### config.mk
export PLATFORM = asap7
export DESIGN_NAME = instr_dcd_flat
export DESIGN_NICKNAME = d
export VERILOG_FILES = /design/src/rtl/pwm_pkg.sv /design/src/rtl/instr_dcd_if.sv /design/src/rtl/instr_dcd.sv /design/src/flat_wrapper.sv
export SDC_FILE = /design/constraint.sdc
export NUM_CORES = 1
export LEC_CHECK = 0
export BUFFER_PORTS_ARGS = -buffer_cell BUFx2_ASAP7_75t_R
export CORE_UTILIZATION = 50
export CORNER = BC
export CTS_BUF_LIST = BUFx2_ASAP7_75t_R BUFx4_ASAP7_75t_R BUFx8_ASAP7_75t_R
export CTS_CLUSTER_SIZE = 28
export DETAILED_ROUTE_END_ITERATION = 8
export PLACE_DENSITY_LB_ADDON = 0.3
export SLEW_MARGIN = 0
export SYNTH_ARGS = -nofsm -noshare
export SYNTH_HDL_FRONTEND = slang
export SYNTH_SLANG_ARGS = --single-unit
### constraint.sdc
# times in ps, capacitances in fF
create_clock -name clk -period 190 [get_ports clk]
set_input_delay 28.5 -clock clk [delete_from_list [all_inputs] [get_ports clk]]
set_output_delay 28.5 -clock clk [all_outputs]
set_load 10 [all_outputs]
### src/rtl/pwm_pkg.sv
// rtl/pwm_pkg.sv - shared widths, command layout, decoder states and register map
package pwm_pkg;

    localparam int ADDR_W     = 6;
    localparam int DATA_W     = 8;
    localparam int CMD_RW_BIT = 7;

    typedef enum logic [2:0] {
        IDLE     = 3'd0,
        RD_ISSUE = 3'd1,
        RD_CAPT  = 3'd2,
        RD_DUMMY = 3'd3,
        WR_DATA  = 3'd4,
        DONE     = 3'd5
    } dcd_state_e;

    // Register byte addresses shared with the PWM register file
    localparam logic [ADDR_W-1:0] REG_PERIOD_LSB   = 6'h00;
    localparam logic [ADDR_W-1:0] REG_PERIOD_MSB   = 6'h01;
    localparam logic [ADDR_W-1:0] REG_COUNTER_EN   = 6'h02;
    localparam logic [ADDR_W-1:0] REG_COMPARE1_LSB = 6'h03;
    localparam logic [ADDR_W-1:0] REG_COMPARE1_MSB = 6'h04;
    localparam logic [ADDR_W-1:0] REG_COMPARE2_LSB = 6'h05;
    localparam logic [ADDR_W-1:0] REG_COMPARE2_MSB = 6'h06;

    function automatic logic [ADDR_W-1:0] addr_inc(input logic [ADDR_W-1:0] a);
        return a + ADDR_W'(1);
    endfunction

endpackage

### src/rtl/instr_dcd_if.sv
// rtl/instr_dcd_if.sv - bridge-side frame signals and register-file access signals
interface instr_dcd_if;
    import pwm_pkg::*;

    logic              frame_active;
    logic              byte_sync;
    logic [DATA_W-1:0] data_in;
    logic [DATA_W-1:0] data_out;
    logic              read;
    logic              write;
    logic [ADDR_W-1:0] addr;
    logic [DATA_W-1:0] data_write;
    logic [DATA_W-1:0] data_read;

    modport master (
        output frame_active, byte_sync, data_in, data_read,
        input  data_out, read, write, addr, data_write
    );

    modport slave (
        input  frame_active, byte_sync, data_in, data_read,
        output data_out, read, write, addr, data_write
    );

endinterface

### src/rtl/instr_dcd.sv
// rtl/instr_dcd.sv - SPI byte-frame to register access decoder
// Optional INSTR_DCD_BURST_EN: auto-incrementing multi-register reads/writes per frame.
module instr_dcd
    import pwm_pkg::*;
(
    input  logic        clk,
    input  logic        rst_n,
    instr_dcd_if.slave  bus
);

    dcd_state_e        state_q, state_d;
    logic [ADDR_W-1:0] addr_q, addr_d;
    logic [DATA_W-1:0] data_write_q, data_write_d;
    logic [DATA_W-1:0] data_out_q, data_out_d;
    logic              read_q, read_d;
    logic              write_q, write_d;
`ifdef INSTR_DCD_BURST_EN
    logic              first_q, first_d;
`endif

    logic unused_cmd_bit;
    assign unused_cmd_bit = bus.data_in[6];

    always_ff @(posedge clk) begin
        if (!rst_n) begin
            state_q      <= IDLE;
            addr_q       <= '0;
            data_write_q <= '0;
            data_out_q   <= '0;
            read_q       <= 1'b0;
            write_q      <= 1'b0;
`ifdef INSTR_DCD_BURST_EN
            first_q      <= 1'b0;
`endif
        end else begin
            state_q      <= state_d;
            addr_q       <= addr_d;
            data_write_q <= data_write_d;
            data_out_q   <= data_out_d;
            read_q       <= read_d;
            write_q      <= write_d;
`ifdef INSTR_DCD_BURST_EN
            first_q      <= first_d;
`endif
        end
    end

    // Strobes are registered from the transition that enters the access,
    // so each lands exactly one cycle after the triggering byte_sync.
    always_comb begin
        state_d      = state_q;
        addr_d       = addr_q;
        data_write_d = data_write_q;
        data_out_d   = data_out_q;
        read_d       = 1'b0;
        write_d      = 1'b0;
`ifdef INSTR_DCD_BURST_EN
        first_d      = first_q;
`endif

        if (!bus.frame_active) begin
            state_d = IDLE;
        end else begin
            case (state_q)
                IDLE: begin
                    if (bus.byte_sync) begin
                        addr_d = bus.data_in[ADDR_W-1:0];
                        if (bus.data_in[CMD_RW_BIT]) begin
                            state_d = WR_DATA;
`ifdef INSTR_DCD_BURST_EN
                            first_d = 1'b1;
`endif
                        end else begin
                            state_d = RD_ISSUE;
                            read_d  = 1'b1;
                        end
                    end
                end
                RD_ISSUE: state_d = RD_CAPT;
                RD_CAPT: begin
                    data_out_d = bus.data_read;
                    state_d    = RD_DUMMY;
                end
                RD_DUMMY: begin
                    if (bus.byte_sync) begin
`ifdef INSTR_DCD_BURST_EN
                        addr_d  = addr_inc(addr_q);
                        state_d = RD_ISSUE;
                        read_d  = 1'b1;
`else
                        state_d = DONE;
`endif
                    end
                end
                WR_DATA: begin
                    if (bus.byte_sync) begin
                        data_write_d = bus.data_in;
                        write_d      = 1'b1;
`ifdef INSTR_DCD_BURST_EN
                        if (!first_q) addr_d = addr_inc(addr_q);
                        first_d = 1'b0;
`else
                        state_d = DONE;
`endif
                    end
                end
                DONE:    state_d = DONE;
                default: state_d = IDLE;
            endcase
        end
    end

    assign bus.data_out   = data_out_q;
    assign bus.read       = read_q;
    assign bus.write      = write_q;
    assign bus.addr       = addr_q;
    assign bus.data_write = data_write_q;

endmodule

### src/flat_wrapper.sv
// flat-port wrapper written by rule: the top's interface ports become plain ports
module instr_dcd_flat import pwm_pkg::*;
  (clk, rst_n, bus_frame_active, bus_byte_sync, bus_data_in, bus_data_read, bus_data_out, bus_read, bus_write, bus_addr, bus_data_write);
  instr_dcd_if bus_i ();
  input  logic clk;
  input  logic rst_n;
  input wire logic [$bits(bus_i.frame_active)-1:0] bus_frame_active;
  input wire logic [$bits(bus_i.byte_sync)-1:0] bus_byte_sync;
  input wire logic [$bits(bus_i.data_in)-1:0] bus_data_in;
  input wire logic [$bits(bus_i.data_read)-1:0] bus_data_read;
  output wire logic [$bits(bus_i.data_out)-1:0] bus_data_out;
  output wire logic [$bits(bus_i.read)-1:0] bus_read;
  output wire logic [$bits(bus_i.write)-1:0] bus_write;
  output wire logic [$bits(bus_i.addr)-1:0] bus_addr;
  output wire logic [$bits(bus_i.data_write)-1:0] bus_data_write;
  assign bus_i.frame_active = bus_frame_active;
  assign bus_i.byte_sync = bus_byte_sync;
  assign bus_i.data_in = bus_data_in;
  assign bus_i.data_read = bus_data_read;
  assign bus_data_out = bus_i.data_out;
  assign bus_read = bus_i.read;
  assign bus_write = bus_i.write;
  assign bus_addr = bus_i.addr;
  assign bus_data_write = bus_i.data_write;
  instr_dcd u_core (.clk(clk), .rst_n(rst_n), .bus(bus_i));
endmodule
# After elaboration in Yosys (flattened, before gate mapping)
# Cells that the tools add are included.
# Widths: inputs -> output; s select.
# word_totals
output_inout_bits,24
word_cells,28
register_bits,27
input_bits,20
# classes
n_mux,6
eq_ne,7
reduce_logical,9
# ops
cell,n
$pmux 3 s5,1
$mux 3,3
$reduce_and 3->1,3
$eq 3x2->1 const B,2
$eq 3x3->1 const B,2
$reduce_and 2->1,3
$reduce_and 4->1,1
$eq 3x1->1 const B,1
$logic_not 3->1,1
$mux 1,2
$ne 2x1->1 const B,1
$ne 2x2->1 const B,1
$reduce_or 2->1,1

# Logic depth before layout (Yosys ltp)
# Gate-level depths: netlist (run 1).
# depth
word_depth,4
ltp_mapped,5
depth_no_buf,3

# Worst setup path after synthesis (run 1)
# OpenSTA, ideal clock, no wires.
# synth_path
kind,reg2reg
startpoint,register u_core.state_q[0]
endpoint,"register u_core.addr_q[2], in the netlist u_core.bus.addr[2]"
slack_ps,45.1
arrival_time_ps,129.9
required_ps,175.0
path_buffers,1
setup_time_ps,15.0
path_stages_with_launch,5
path_cell_list,DFFHQNx1 > BUFx12f > AND5x1 > AND2x2 > OA21x2
# synth_via
elab_chain_cells,2
# synth_lines
element,line_no,source
"start, declared",instr_dcd.sv:11,"dcd_state_e state_q, state_d;"
"start signal, assigned",instr_dcd.sv:36,state_q <= state_d;
$logic_not 3->1,instr_dcd.sv:64,case (state_q)
$reduce_and 3->1 (no source line),-,
"end signal, assigned",instr_dcd.sv:37,addr_q <= addr_d;
"end, declared",instr_dcd.sv:12,"logic [ADDR_W-1:0] addr_q, addr_d;"
# Every way passes these cells.
# A chain may end at the register's enable or synchronous reset.

# Worst setup path in the final report (run 1)
# layout_path
startpoint,register u_core.state_q[0]
endpoint,"register u_core.data_write_q[4], in the netlist u_core.bus.data_write[4]"
# layout_via
elab_chain_cells,2
# layout_lines
element,line_no,source
$eq 3x3->1,instr_dcd.sv:64,
$reduce_and 3->1 (no source line),-,
"end signal, assigned",instr_dcd.sv:38,data_write_q <= data_write_d;
"end, declared",instr_dcd.sv:13,"logic [DATA_W-1:0] data_write_q, data_write_d;"
# Every way passes these cells.

==> results of run 1 <==
cells by family after synthesis:
group,after synthesis
buffers and inverters,40
AOI/OAI and AO/OA,26
and+or+nand+nor,39
DFF,27
metal layers:
metal  vias up  share of wire (%)  global-route usage (%)
M5           0                7.2                   3.918
M4          28                 10                   2.788
M1         537                  -                       -
M6           0                  0                       0
M3          92                 44                   11.60
M7           -                  0                       0
M2         671                 38                   15.66
cell usage after synthesis:
cell type,n
NAND2x2,1
AND4x1,2
AND5x2,1
NAND3x2,1
BUFx5,1
AND5x1,1
OA211x2,21
NAND2x1,2
DFFHQNx1,27
OA21x2,4
AND4x2,2
BUFx2,3
OR3x1,3
OA221x2,1
BUFx6f,4
BUFx4f,1
OR3x4,3
AND2x2,3
NOR2x1,1
BUFx12f,1
AND3x1,3
OR4x1,16
INVx1,30
area by class of cell:
class                      instances  share of cell area, %
inverter                          30                  6.110
multi-input combinational         65                  34.69
clock inverter                     1                 0.4073
tap                               42                  5.703
clock buffer                       3                  1.018
sequential                        27                  36.66
timing repair buffer              45                  15.41
power by group through the flow:
stage / Combinational, W / Sequential, W / Clock (W)
floorplan: 0.0000581 / 0.000232 / 0
global placement: 0.0000691 / 0.000234 / 0
global route: 0.0000720 / 0.000226 / 0.000101
finish: 0.0000694 / 0.000226 / 0.0000950
CTS: 0.0000697 / 0.000226 / 0.0000947
detailed placement: 0.0000695 / 0.000234 / 0
through the flow:
| step | util, % | cell area [sq um] |
|---|---|---|
| finish | 63.77 | 21.48 |
| CTS | 63.77 | 21.48 |
| floorplan | - | 17.93 |
| detailed placement | 62.86 | 21.17 |
| global placement | 62.86 | 21.17 |
| global route | 63.77 | 21.48 |
sequential cells by signal, indices dropped and copies added (netlist names):
name,cells
u_core.bus.read,1
u_core.bus.data_write,8
u_core.bus.data_out,8
u_core.state_q,3
u_core.bus.addr,6
u_core.bus.write,1
worst max-delay path: stages (launching register included):
cell      delay (ps)
DFFHQNx1          68
INVx1             36
OR4x1             32
OA211x2           26
final timing paths:
check | from | to | slack [ps] | depth (start not counted)
worst min register to register | u_core.bus.addr[3] | u_core.bus.addr[3] | 53 | 2
worst max register to register | u_core.state_q[0] | u_core.bus.data_write[4] | 27 | 3
worst min-delay path | bus_data_in[7] | u_core.bus.read | 7 | 3
worst max-delay path | u_core.state_q[0] | u_core.bus.data_write[4] | 27 | 3
==> run summary, run 1 <==
Worst Hold Class = in -> reg
area of the multi-input gates = 7.450 sq um
# rows = 21
post-synth net total = 152
vias in the first global route = 1283
Max Fclk = 6138 MHz
TritonCTS Sinks = 27
main combinational cell family by area after synthesis = simple AND/OR/NAND/NOR gates
M3 wire length = 152 um
DR vias/cell = 6.235
Die H = 7.988 um
hold_ws = 6.897 ps
cell area after synthesis = 17.93 sq um
clock skew = 2.725 ps
Total Routing Usage GR = 6.833%
Worst-Margin Slew = 65.69 ps
wirelength, routed = 346 um
FF+latch area = 7.873 sq um
# DRC = 0
Reg clk slew, reported paths = 34 ps
Yosys cell types = 23
Clock Tree Root = BUFx2
synthesized-area fraction occupied by adder cells = 0%
worst skew pair latency = 38 ps
worst-path fanout max = 10
io pins = 44
clk buf depth = 2
Num CTS Buffers = 3
sw power = 0.0001165 W
CP endpoint kind = flop
total negative slack = 0 ps
CTS HTree Levels = 1
Final Hold Fails = 0
synthesized instance count = 132
Yosys top cell area share = 43.90%
# hold bufs at CTS = 0
sw frac = 29.85%
CP Launch Type = flop
Slew headroom = 79.47%
Compound-Gate Fraction of Synth Area = 17.24%
Final Power = 0.0003903 W
Die Area = 63.81 sq um
WL M2 = 132 um
Clk pwr share = 24.4%
Final setup viols = 0
Tcrit/Tclk final = 85.75%
Final GP Congestion = 0.4931
HPWL Detailed = 266.8 um
Core Area = 33.68 sq um
IO buf count = 43
most frequent cells in the layout = BUFx2, INVx1, DFFHQNx1
worst setup margin = 27.07 ps
Final min period = 162.9 ps
Initial Util = 53.25%
Synth Register Bits = 27
post-route ant nets = 0
Vias = 1328
placed cell count = 209
fin cells = 213
Arr. time, crit path = 202 ps
Iter 0 DRT Violations = 57
Seq/Total Area, Yosys = 43.90%
max-slew violations = 0
kind of critical path = reg -> reg
fill cell count = 181
Max-Cap Viols = 0
Die Wd = 7.988 um
WL per Instance = 1.624 um
leakage power = 13.69 nW
drt first pass iters = 3
Synth-to-Final Area Change = 19.76%
routed wl M4 = 35 um
share of cells above drive strength 1 = 50.29%
largest net degree at the start of global routing = 25
syn avg cell area = 0.1359 sq um
sequential power share = 57.9%
Setup Slack @ Placement = 25.99 ps
post-CTS setup buffer count = 0
top cells by area, synth = DFFHQNx1, OA211x2, OR4x1
Resize count post-CTS = 0
GRT overflow = 0
run status = complete, no violations
WP data required = 229 ps
CTS tree = done
yosys warns = 1
Yosys top cell by area = DFFHQNx1
Cell Pwr Density = 18170 nW/um^2
commonest non-fill, non-tap cell in the layout = BUFx2
Peak VDD IR = 4.995 mV
first-pass GRT wire length = 568 um
post-synthesis xor/xnor area fraction = 0%
Ant. Diodes = 0
RSZ-0062 raised after global routing = no
internal power = 0.0002738 W
simple logic cell fraction of the synthesized area = 24.31%
Layout Nets = 192
combinational cell fraction of total power = 17.8%
Note: power is estimated with default switching activity, not from simulation.
==> inputs of run 2 (changes only) <==
--- a/config.mk
+++ b/config.mk
@@ -12,6 +12,8 @@
 export CTS_CLUSTER_SIZE = 28
 export DETAILED_ROUTE_END_ITERATION = 8
 export PLACE_DENSITY_LB_ADDON = 0.3
+export REMOVE_ABC_BUFFERS = 1
+export SETUP_SLACK_MARGIN = 50.0
 export SLEW_MARGIN = 0
 export SYNTH_ARGS = -nofsm -noshare
 export SYNTH_HDL_FRONTEND = slang
==> run 2 against run 1 <==
Net effect:
- sequential share of layout area shrank 4.4 points
- fmax increased by 12%
- first-iteration DRC count shrank 91%
- worst hold slack improved by 0.44 ps
- clock skew rose by 0.38 ps
- via count grew 7.9%
- setup slack improved by 18 ps
- global-route usage is 0.30 points higher
- critical path type unchanged
- register-to-register slack better by 18 ps
- cell count rose by 6.1%
- largest power group unchanged
- critical path depth rose by 1
- clock-buffer cell count unchanged
- highest routed layer unchanged
==> run summary, run 2 (synthesis gave the netlist of run 1 again) <==
run status = complete, no violations (unchanged)
wirelength, routed = 378 um (was 346 um)
most frequent cells in the layout = INVx1, DFFHQNx1, BUFx6f (was BUFx2, INVx1, DFFHQNx1)
WP buf/inv = 1 (unchanged)
worst skew pair latency = 37 ps (was 38 ps)
Total Routing Usage GR = 7.128% (was 6.833%)
Ant. Diodes = 0 (unchanged)
r2r startpoint = u_core.state_q[1] (was u_core.state_q[0])
fin util = 72.77% (was 63.77%)
# DRC = 0 (unchanged)
vias in the first global route = 1415 (was 1283)
Clock Tree Root = BUFx2 (unchanged)
RSZ-0062 raised after global routing = yes (was no)
Final Power = 0.0004003 W (was 0.0003903 W)
crit-path cells = BUFx6f -> NAND3x2 -> OR3x4 -> OA211x2 (was INVx1 -> OR4x1 -> OA211x2)
Clk pwr share = 22.1% (was 24.4%)
clock skew = 3.103 ps (was 2.725 ps)
max incr delay on CP = 56 ps (was 68 ps)
slowest CP cell = DFFHQNx2 (was DFFHQNx1)
commonest non-fill, non-tap cell in the layout = INVx1 (was BUFx2)
Initial Util = 53.25% (unchanged)
Critical Path Start = u_core.state_q[1] (was u_core.state_q[0])
Peak VDD IR = 5.135 mV (was 4.995 mV)
sw frac = 29.04% (was 29.85%)
Tcrit/Tclk final = 76.42% (was 85.75%)
Worst Hold Class = in -> reg (unchanged)
CTS tree = done (unchanged)
Max-Cap Viols = 0 (unchanged)
sw power = 0.0001163 W (was 0.0001165 W)
Arr. time, crit path = 183 ps (was 202 ps)
Worst-Margin Slew = 53.15 ps (was 65.69 ps)
WP data required = 228 ps (was 229 ps)
fin cells = 226 (was 213)
Slew headroom = 83.39% (was 79.47%)
IO buf count = 43 (unchanged)
combinational cell fraction of total power = 21.6% (was 17.8%)
CP endpoint kind = flop (unchanged)
Vias = 1433 (was 1328)
# hold bufs at CTS = 0 (unchanged)
max-slew violations = 0 (unchanged)
Die H = 7.988 um (unchanged)
share of cells above drive strength 1 = 55.98% (was 50.29%)
first-pass GRT wire length = 609 um (was 568 um)
Iter 0 DRT Violations = 5 (was 57)
Final setup viols = 0 (unchanged)
Die Area = 63.81 sq um (unchanged)
Max Fclk = 6887 MHz (was 6138 MHz)
sequential power share = 56.3% (was 57.9%)
WL per Instance = 1.673 um (was 1.624 um)
Die Wd = 7.988 um (unchanged)
worst-path fanout max = 7 (was 10)
# rows = 21 (unchanged)
leakage power = 18.60 nW (was 13.69 nW)
CTS HTree Levels = 1 (unchanged)
TritonCTS Sinks = 27 (unchanged)
internal power = 0.0002840 W (was 0.0002738 W)
DR vias/cell = 6.341 (was 6.235)
Final GP Congestion = 0.4943 (was 0.4931)
Hold Startpoint = bus_data_in[7] (unchanged)
Final min period = 145.2 ps (was 162.9 ps)
kind of critical path = reg -> reg (unchanged)
CP delay by family, top = flip-flops (unchanged)
Core Area = 33.68 sq um (unchanged)
io pins = 44 (unchanged)
HPWL Detailed = 258.2 um (was 266.8 um)
Synth-to-Final Area Change = 36.67% (was 19.76%)
total negative slack = 0 ps (unchanged)
GRT overflow = 0 (unchanged)
Num CTS Buffers = 3 (unchanged)
CP Launch Type = flop (unchanged)
Layout Nets = 205 (was 192)
Cell Pwr Density = 16330 nW/um^2 (was 18170 nW/um^2)
drt first pass iters = 2 (was 3)
Reg clk slew, reported paths = 32 ps (was 34 ps)
post-route ant nets = 0 (unchanged)
largest net degree at the start of global routing = 25 (unchanged)
placed cell count = 210 (was 209)
clk buf depth = 2 (unchanged)
Final Hold Fails = 0 (unchanged)
[run 2: final timing paths]
check / slack (ps) / end / cells after the start
max: 45 / u_core.bus.addr[4] / 4
min: 7 / u_core.bus.read / 3
max reg2reg: 45 / u_core.bus.addr[4] / 4
min reg2reg: 54 / u_core.bus.data_out[4] / 2
[run 2: area by class of cell]
| cell class | instances | area, sq um |
|---|---|---|
| Clock buffer | 3 | 0.2187 |
| Clock inverter | 1 | 0.05832 |
| Fill cell | 173 | 9.171 |
| Inverter | 30 | 1.356 |
| Multi-Input combinational cell | 67 | 7.742 |
| Sequential cell | 27 | 7.917 |
| Tap cell | 42 | 1.225 |
| Timing Repair Buffer | 56 | 5.992 |
[run 2: repair_timing]
| action | 4_1_cts | 5_1_grt |
|---|---|---|
| gates resized for setup | 30 | 46 |
| pin swaps | 2 | 1 |
| setup endpoints to repair | 48 | 43 |
| cloned | 1 | 1 |
| setup buffers | 6 | 4 |
[run 2: metal layers]
metal	track usage, %	wire, um	part of all wire (%)	vias up
M5	4.117	29	7.7	0
M1	-	-	-	569
M7	0	0	0	-
M3	13.55	176	47	97
M2	15.38	144	38	736
M4	2.028	28	7.4	31
M6	0	0	0	0
[run 2: stage by stage]
| step | hold WS, ps | instance area, sq um | setup WS [ps] |
|---|---|---|---|
| 2_1_floorplan | 28.73 | 16.64 | 16.06 |
| 3_3_place_gp | 49.68 | 21.26 | 27.17 |
| 3_5_place_dp | 50.05 | 21.26 | 22.09 |
| 4_1_cts | 6.534 | 22.70 | 44.26 |
| 5_1_grt | 7.007 | 24.51 | 41.84 |
| 6_report | 7.336 | 24.51 | 44.80 |
[run 2: power by group through the flow]
stage	registers [W]	logic [W]	clock network (W)
after CTS	0.000225	0.0000770	0.0000897
after floorplan	0.000235	0.0000450	0
after detailed placement	0.000234	0.0000697	0
final	0.000225	0.0000865	0.0000886
after global routing	0.000226	0.0000893	0.0000948
after global placement	0.000234	0.0000691	0
[run 2: worst register-to-register path, stage by stage (launching register included)]
cell      delay [ps]
DFFHQNx2          56
BUFx6f            17
NAND3x2           12
OR3x4             36
OA211x2           26
==> inputs of run 3 (changes only) <==
==> constraint.sdc (replaced) <==
# times in ps, capacitances in fF
create_clock -name clk -period 140 [get_ports clk]
set_input_delay 21 -clock clk [delete_from_list [all_inputs] [get_ports clk]]
set_output_delay 21 -clock clk [all_outputs]
set_load 10 [all_outputs]
==> run 3 against run 2 <==
Net effect:
- the flow now finishes with violations (setup timing)
- cell count is 4.4% higher
- largest cell class is now multi-input gates
- clock skew increased by 0.41 ps
- fmax grew 1.8%
==> run summary, run 3 (synthesis gave the netlist of run 1 again) <==
Final GP Congestion = 0.4868 (was 0.4943)
Initial Util = 53.25% (unchanged)
WL M2 = 134 um (was 144 um)
kind of critical path = reg -> reg (unchanged)
wirelength, routed = 395 um (was 378 um)
Final Power = 0.0005545 W (was 0.0004003 W)
violated checks = setup timing
post-route ant nets = 0 (unchanged)
Peak VDD IR = 7.568 mV (was 5.135 mV)
RSZ-0062 raised after global routing = yes (unchanged)
M3 wire length = 196 um (was 176 um)
critical path depth = 3 (was 4)
slowest CP cell = DFFHQNx2 (unchanged)
total negative slack = -19.57 ps (was 0 ps)
IO buf count = 43 (unchanged)
placed cell count = 216 (was 210)
clk buf depth = 2 (unchanged)
CP Launch Type = flop (unchanged)
max incr delay on CP = 63 ps (was 56 ps)
Layout Nets = 215 (was 205)
io pins = 44 (unchanged)
Vias = 1471 (was 1433)
Num CTS Buffers = 3 (unchanged)
Iter 0 DRT Violations = 59 (was 5)
Core Area = 33.68 sq um (unchanged)
WP data required = 169 ps (was 228 ps)
clock skew = 3.516 ps (was 3.103 ps)
# DRC = 0 (unchanged)
fin util = 78.14% (was 72.77%)
CP endpoint kind = flop (unchanged)
Max Fclk = 7013 MHz (was 6887 MHz)
worst setup margin = -2.602 ps (was 44.80 ps)
DR vias/cell = 6.233 (was 6.341)
# hold bufs at CTS = 0 (unchanged)
Max-Cap Viols = 0 (unchanged)
Final Hold Fails = 0 (unchanged)
Arr. time, crit path = 172 ps (was 183 ps)
Final min period = 142.6 ps (was 145.2 ps)
WL per Instance = 1.674 um (was 1.673 um)
TritonCTS Sinks = 27 (unchanged)
Die Wd = 7.988 um (unchanged)
first-pass GRT wire length = 617 um (was 609 um)
most frequent cells in the layout = BUFx6f, DFFHQNx1, INVx1 (was INVx1, DFFHQNx1, BUFx6f)
commonest non-fill, non-tap cell in the layout = BUFx6f (was INVx1)
Synth-to-Final Area Change = 46.75% (was 36.67%)
max-slew violations = 0 (unchanged)
worst-path fanout max = 8 (was 7)
CTS tree = done (unchanged)
run status = finished with violations (was complete, no violations)
share of cells above drive strength 1 = 62.37% (was 55.98%)
Cell Pwr Density = 21070 nW/um^2 (was 16330 nW/um^2)
Reg clk slew, reported paths = 33 ps (was 32 ps)
vias in the first global route = 1421 (was 1415)
worst skew pair latency = 38 ps (was 37 ps)
WP buf/inv = 1 (unchanged)
hold_ws = 1.503 ps (was 7.336 ps)
Die H = 7.988 um (unchanged)
Slew headroom = 86.48% (was 83.39%)
largest net degree at the start of global routing = 24 (was 25)
leakage power = 20.31 nW (was 18.60 nW)
Worst-Margin Slew = 43.28 ps (was 53.15 ps)
fin cells = 236 (was 226)
Worst Hold Class = in -> reg (unchanged)
Tcrit/Tclk final = 101.9% (was 76.42%)
HPWL Detailed = 254.8 um (was 258.2 um)
R2R depth = 3 (was 4)
Total Routing Usage GR = 7.361% (was 7.128%)
CP delay by family, top = flip-flops (unchanged)
Clock Tree Root = BUFx2 (unchanged)
# rows = 21 (unchanged)
Ant. Diodes = 0 (unchanged)
Final setup viols = 10 (was 0)
worst hold stages = 3 (unchanged)
crit-path cells = INVx2 -> AND4x2 -> OA211x2 (was BUFx6f -> NAND3x2 -> OR3x4 -> OA211x2)
Die Area = 63.81 sq um (unchanged)
GRT overflow = 0 (unchanged)
drt first pass iters = 3 (was 2)
routed wl M4 = 36 um (was 28 um)
CTS HTree Levels = 1 (unchanged)
run 3: through the flow:
step | setup WS (ps) | instance area, sq um
2_1_floorplan | -33.94 | 16.64
3_3_place_gp | -10.03 | 21.96
3_5_place_dp | -11.89 | 21.96
4_1_cts | -0.2828 | 25.56
5_1_grt | -5.343 | 26.32
6_report | -2.602 | 26.32
run 3: final timing paths:
kind / start / slack (ps) / endpoint
hold reg to reg: u_core.bus.data_write[2] / 55 / u_core.bus.data_write[2]
hold / removal: bus_data_in[7] / 2 / u_core.bus.read
setup reg to reg: u_core.state_q[1] / -3 / u_core.bus.data_out[1]
setup / recovery: u_core.state_q[1] / -3 / u_core.bus.data_out[1]
run 3: repair_timing:
| item | 4_1_cts | 5_1_grt |
|---|---|---|
| resized for setup | 89 | 5 |
| endpoints found under the setup margin | 51 | 51 |
| setup buffers | 8 | 6 |
| hold endpoints to repair | 0 | 0 |
| gates cloned | 1 | 1 |
| pin swaps | 15 | 13 |
run 3: final cells by class:
type                            instances  area (sq um)
Clock buffer                            3        0.2187
Clock inverter                          1       0.05832
Fill cell                             149         7.363
Inverter                               30         1.414
Multi-Input combinational cell         67         8.150
Sequential cell                        27         7.917
Tap cell                               42         1.225
Timing Repair Buffer                   66         7.334
run 3: power by group:
| part | internal, W | switching [W] |
|---|---|---|
| Combinational | 0.0000615 | 0.0000674 |
| Clock | 0.0000320 | 0.0000872 |
| Sequential | 0.000301 | 0.00000528 |
| Total | 0.000395 | 0.000160 |
run 3: routing by layer:
| layer | track usage, % | share of wire [%] |
|---|---|---|
| M6 | 0 | 0 |
| M4 | 2.852 | 9.1 |
| M2 | 15.15 | 34 |
| M5 | 3.918 | 7.1 |
| M3 | 14.28 | 50 |
| M7 | 0 | 0 |
run 3: worst reg2reg max path: cells and delay by family (launching register included):
family / cells / stage delay (ps)
AOI/OAI and AO/OA: 1 / 24
buffers and inverters: 1 / 12
DFF: 1 / 63
and+or+nand+nor: 1 / 36
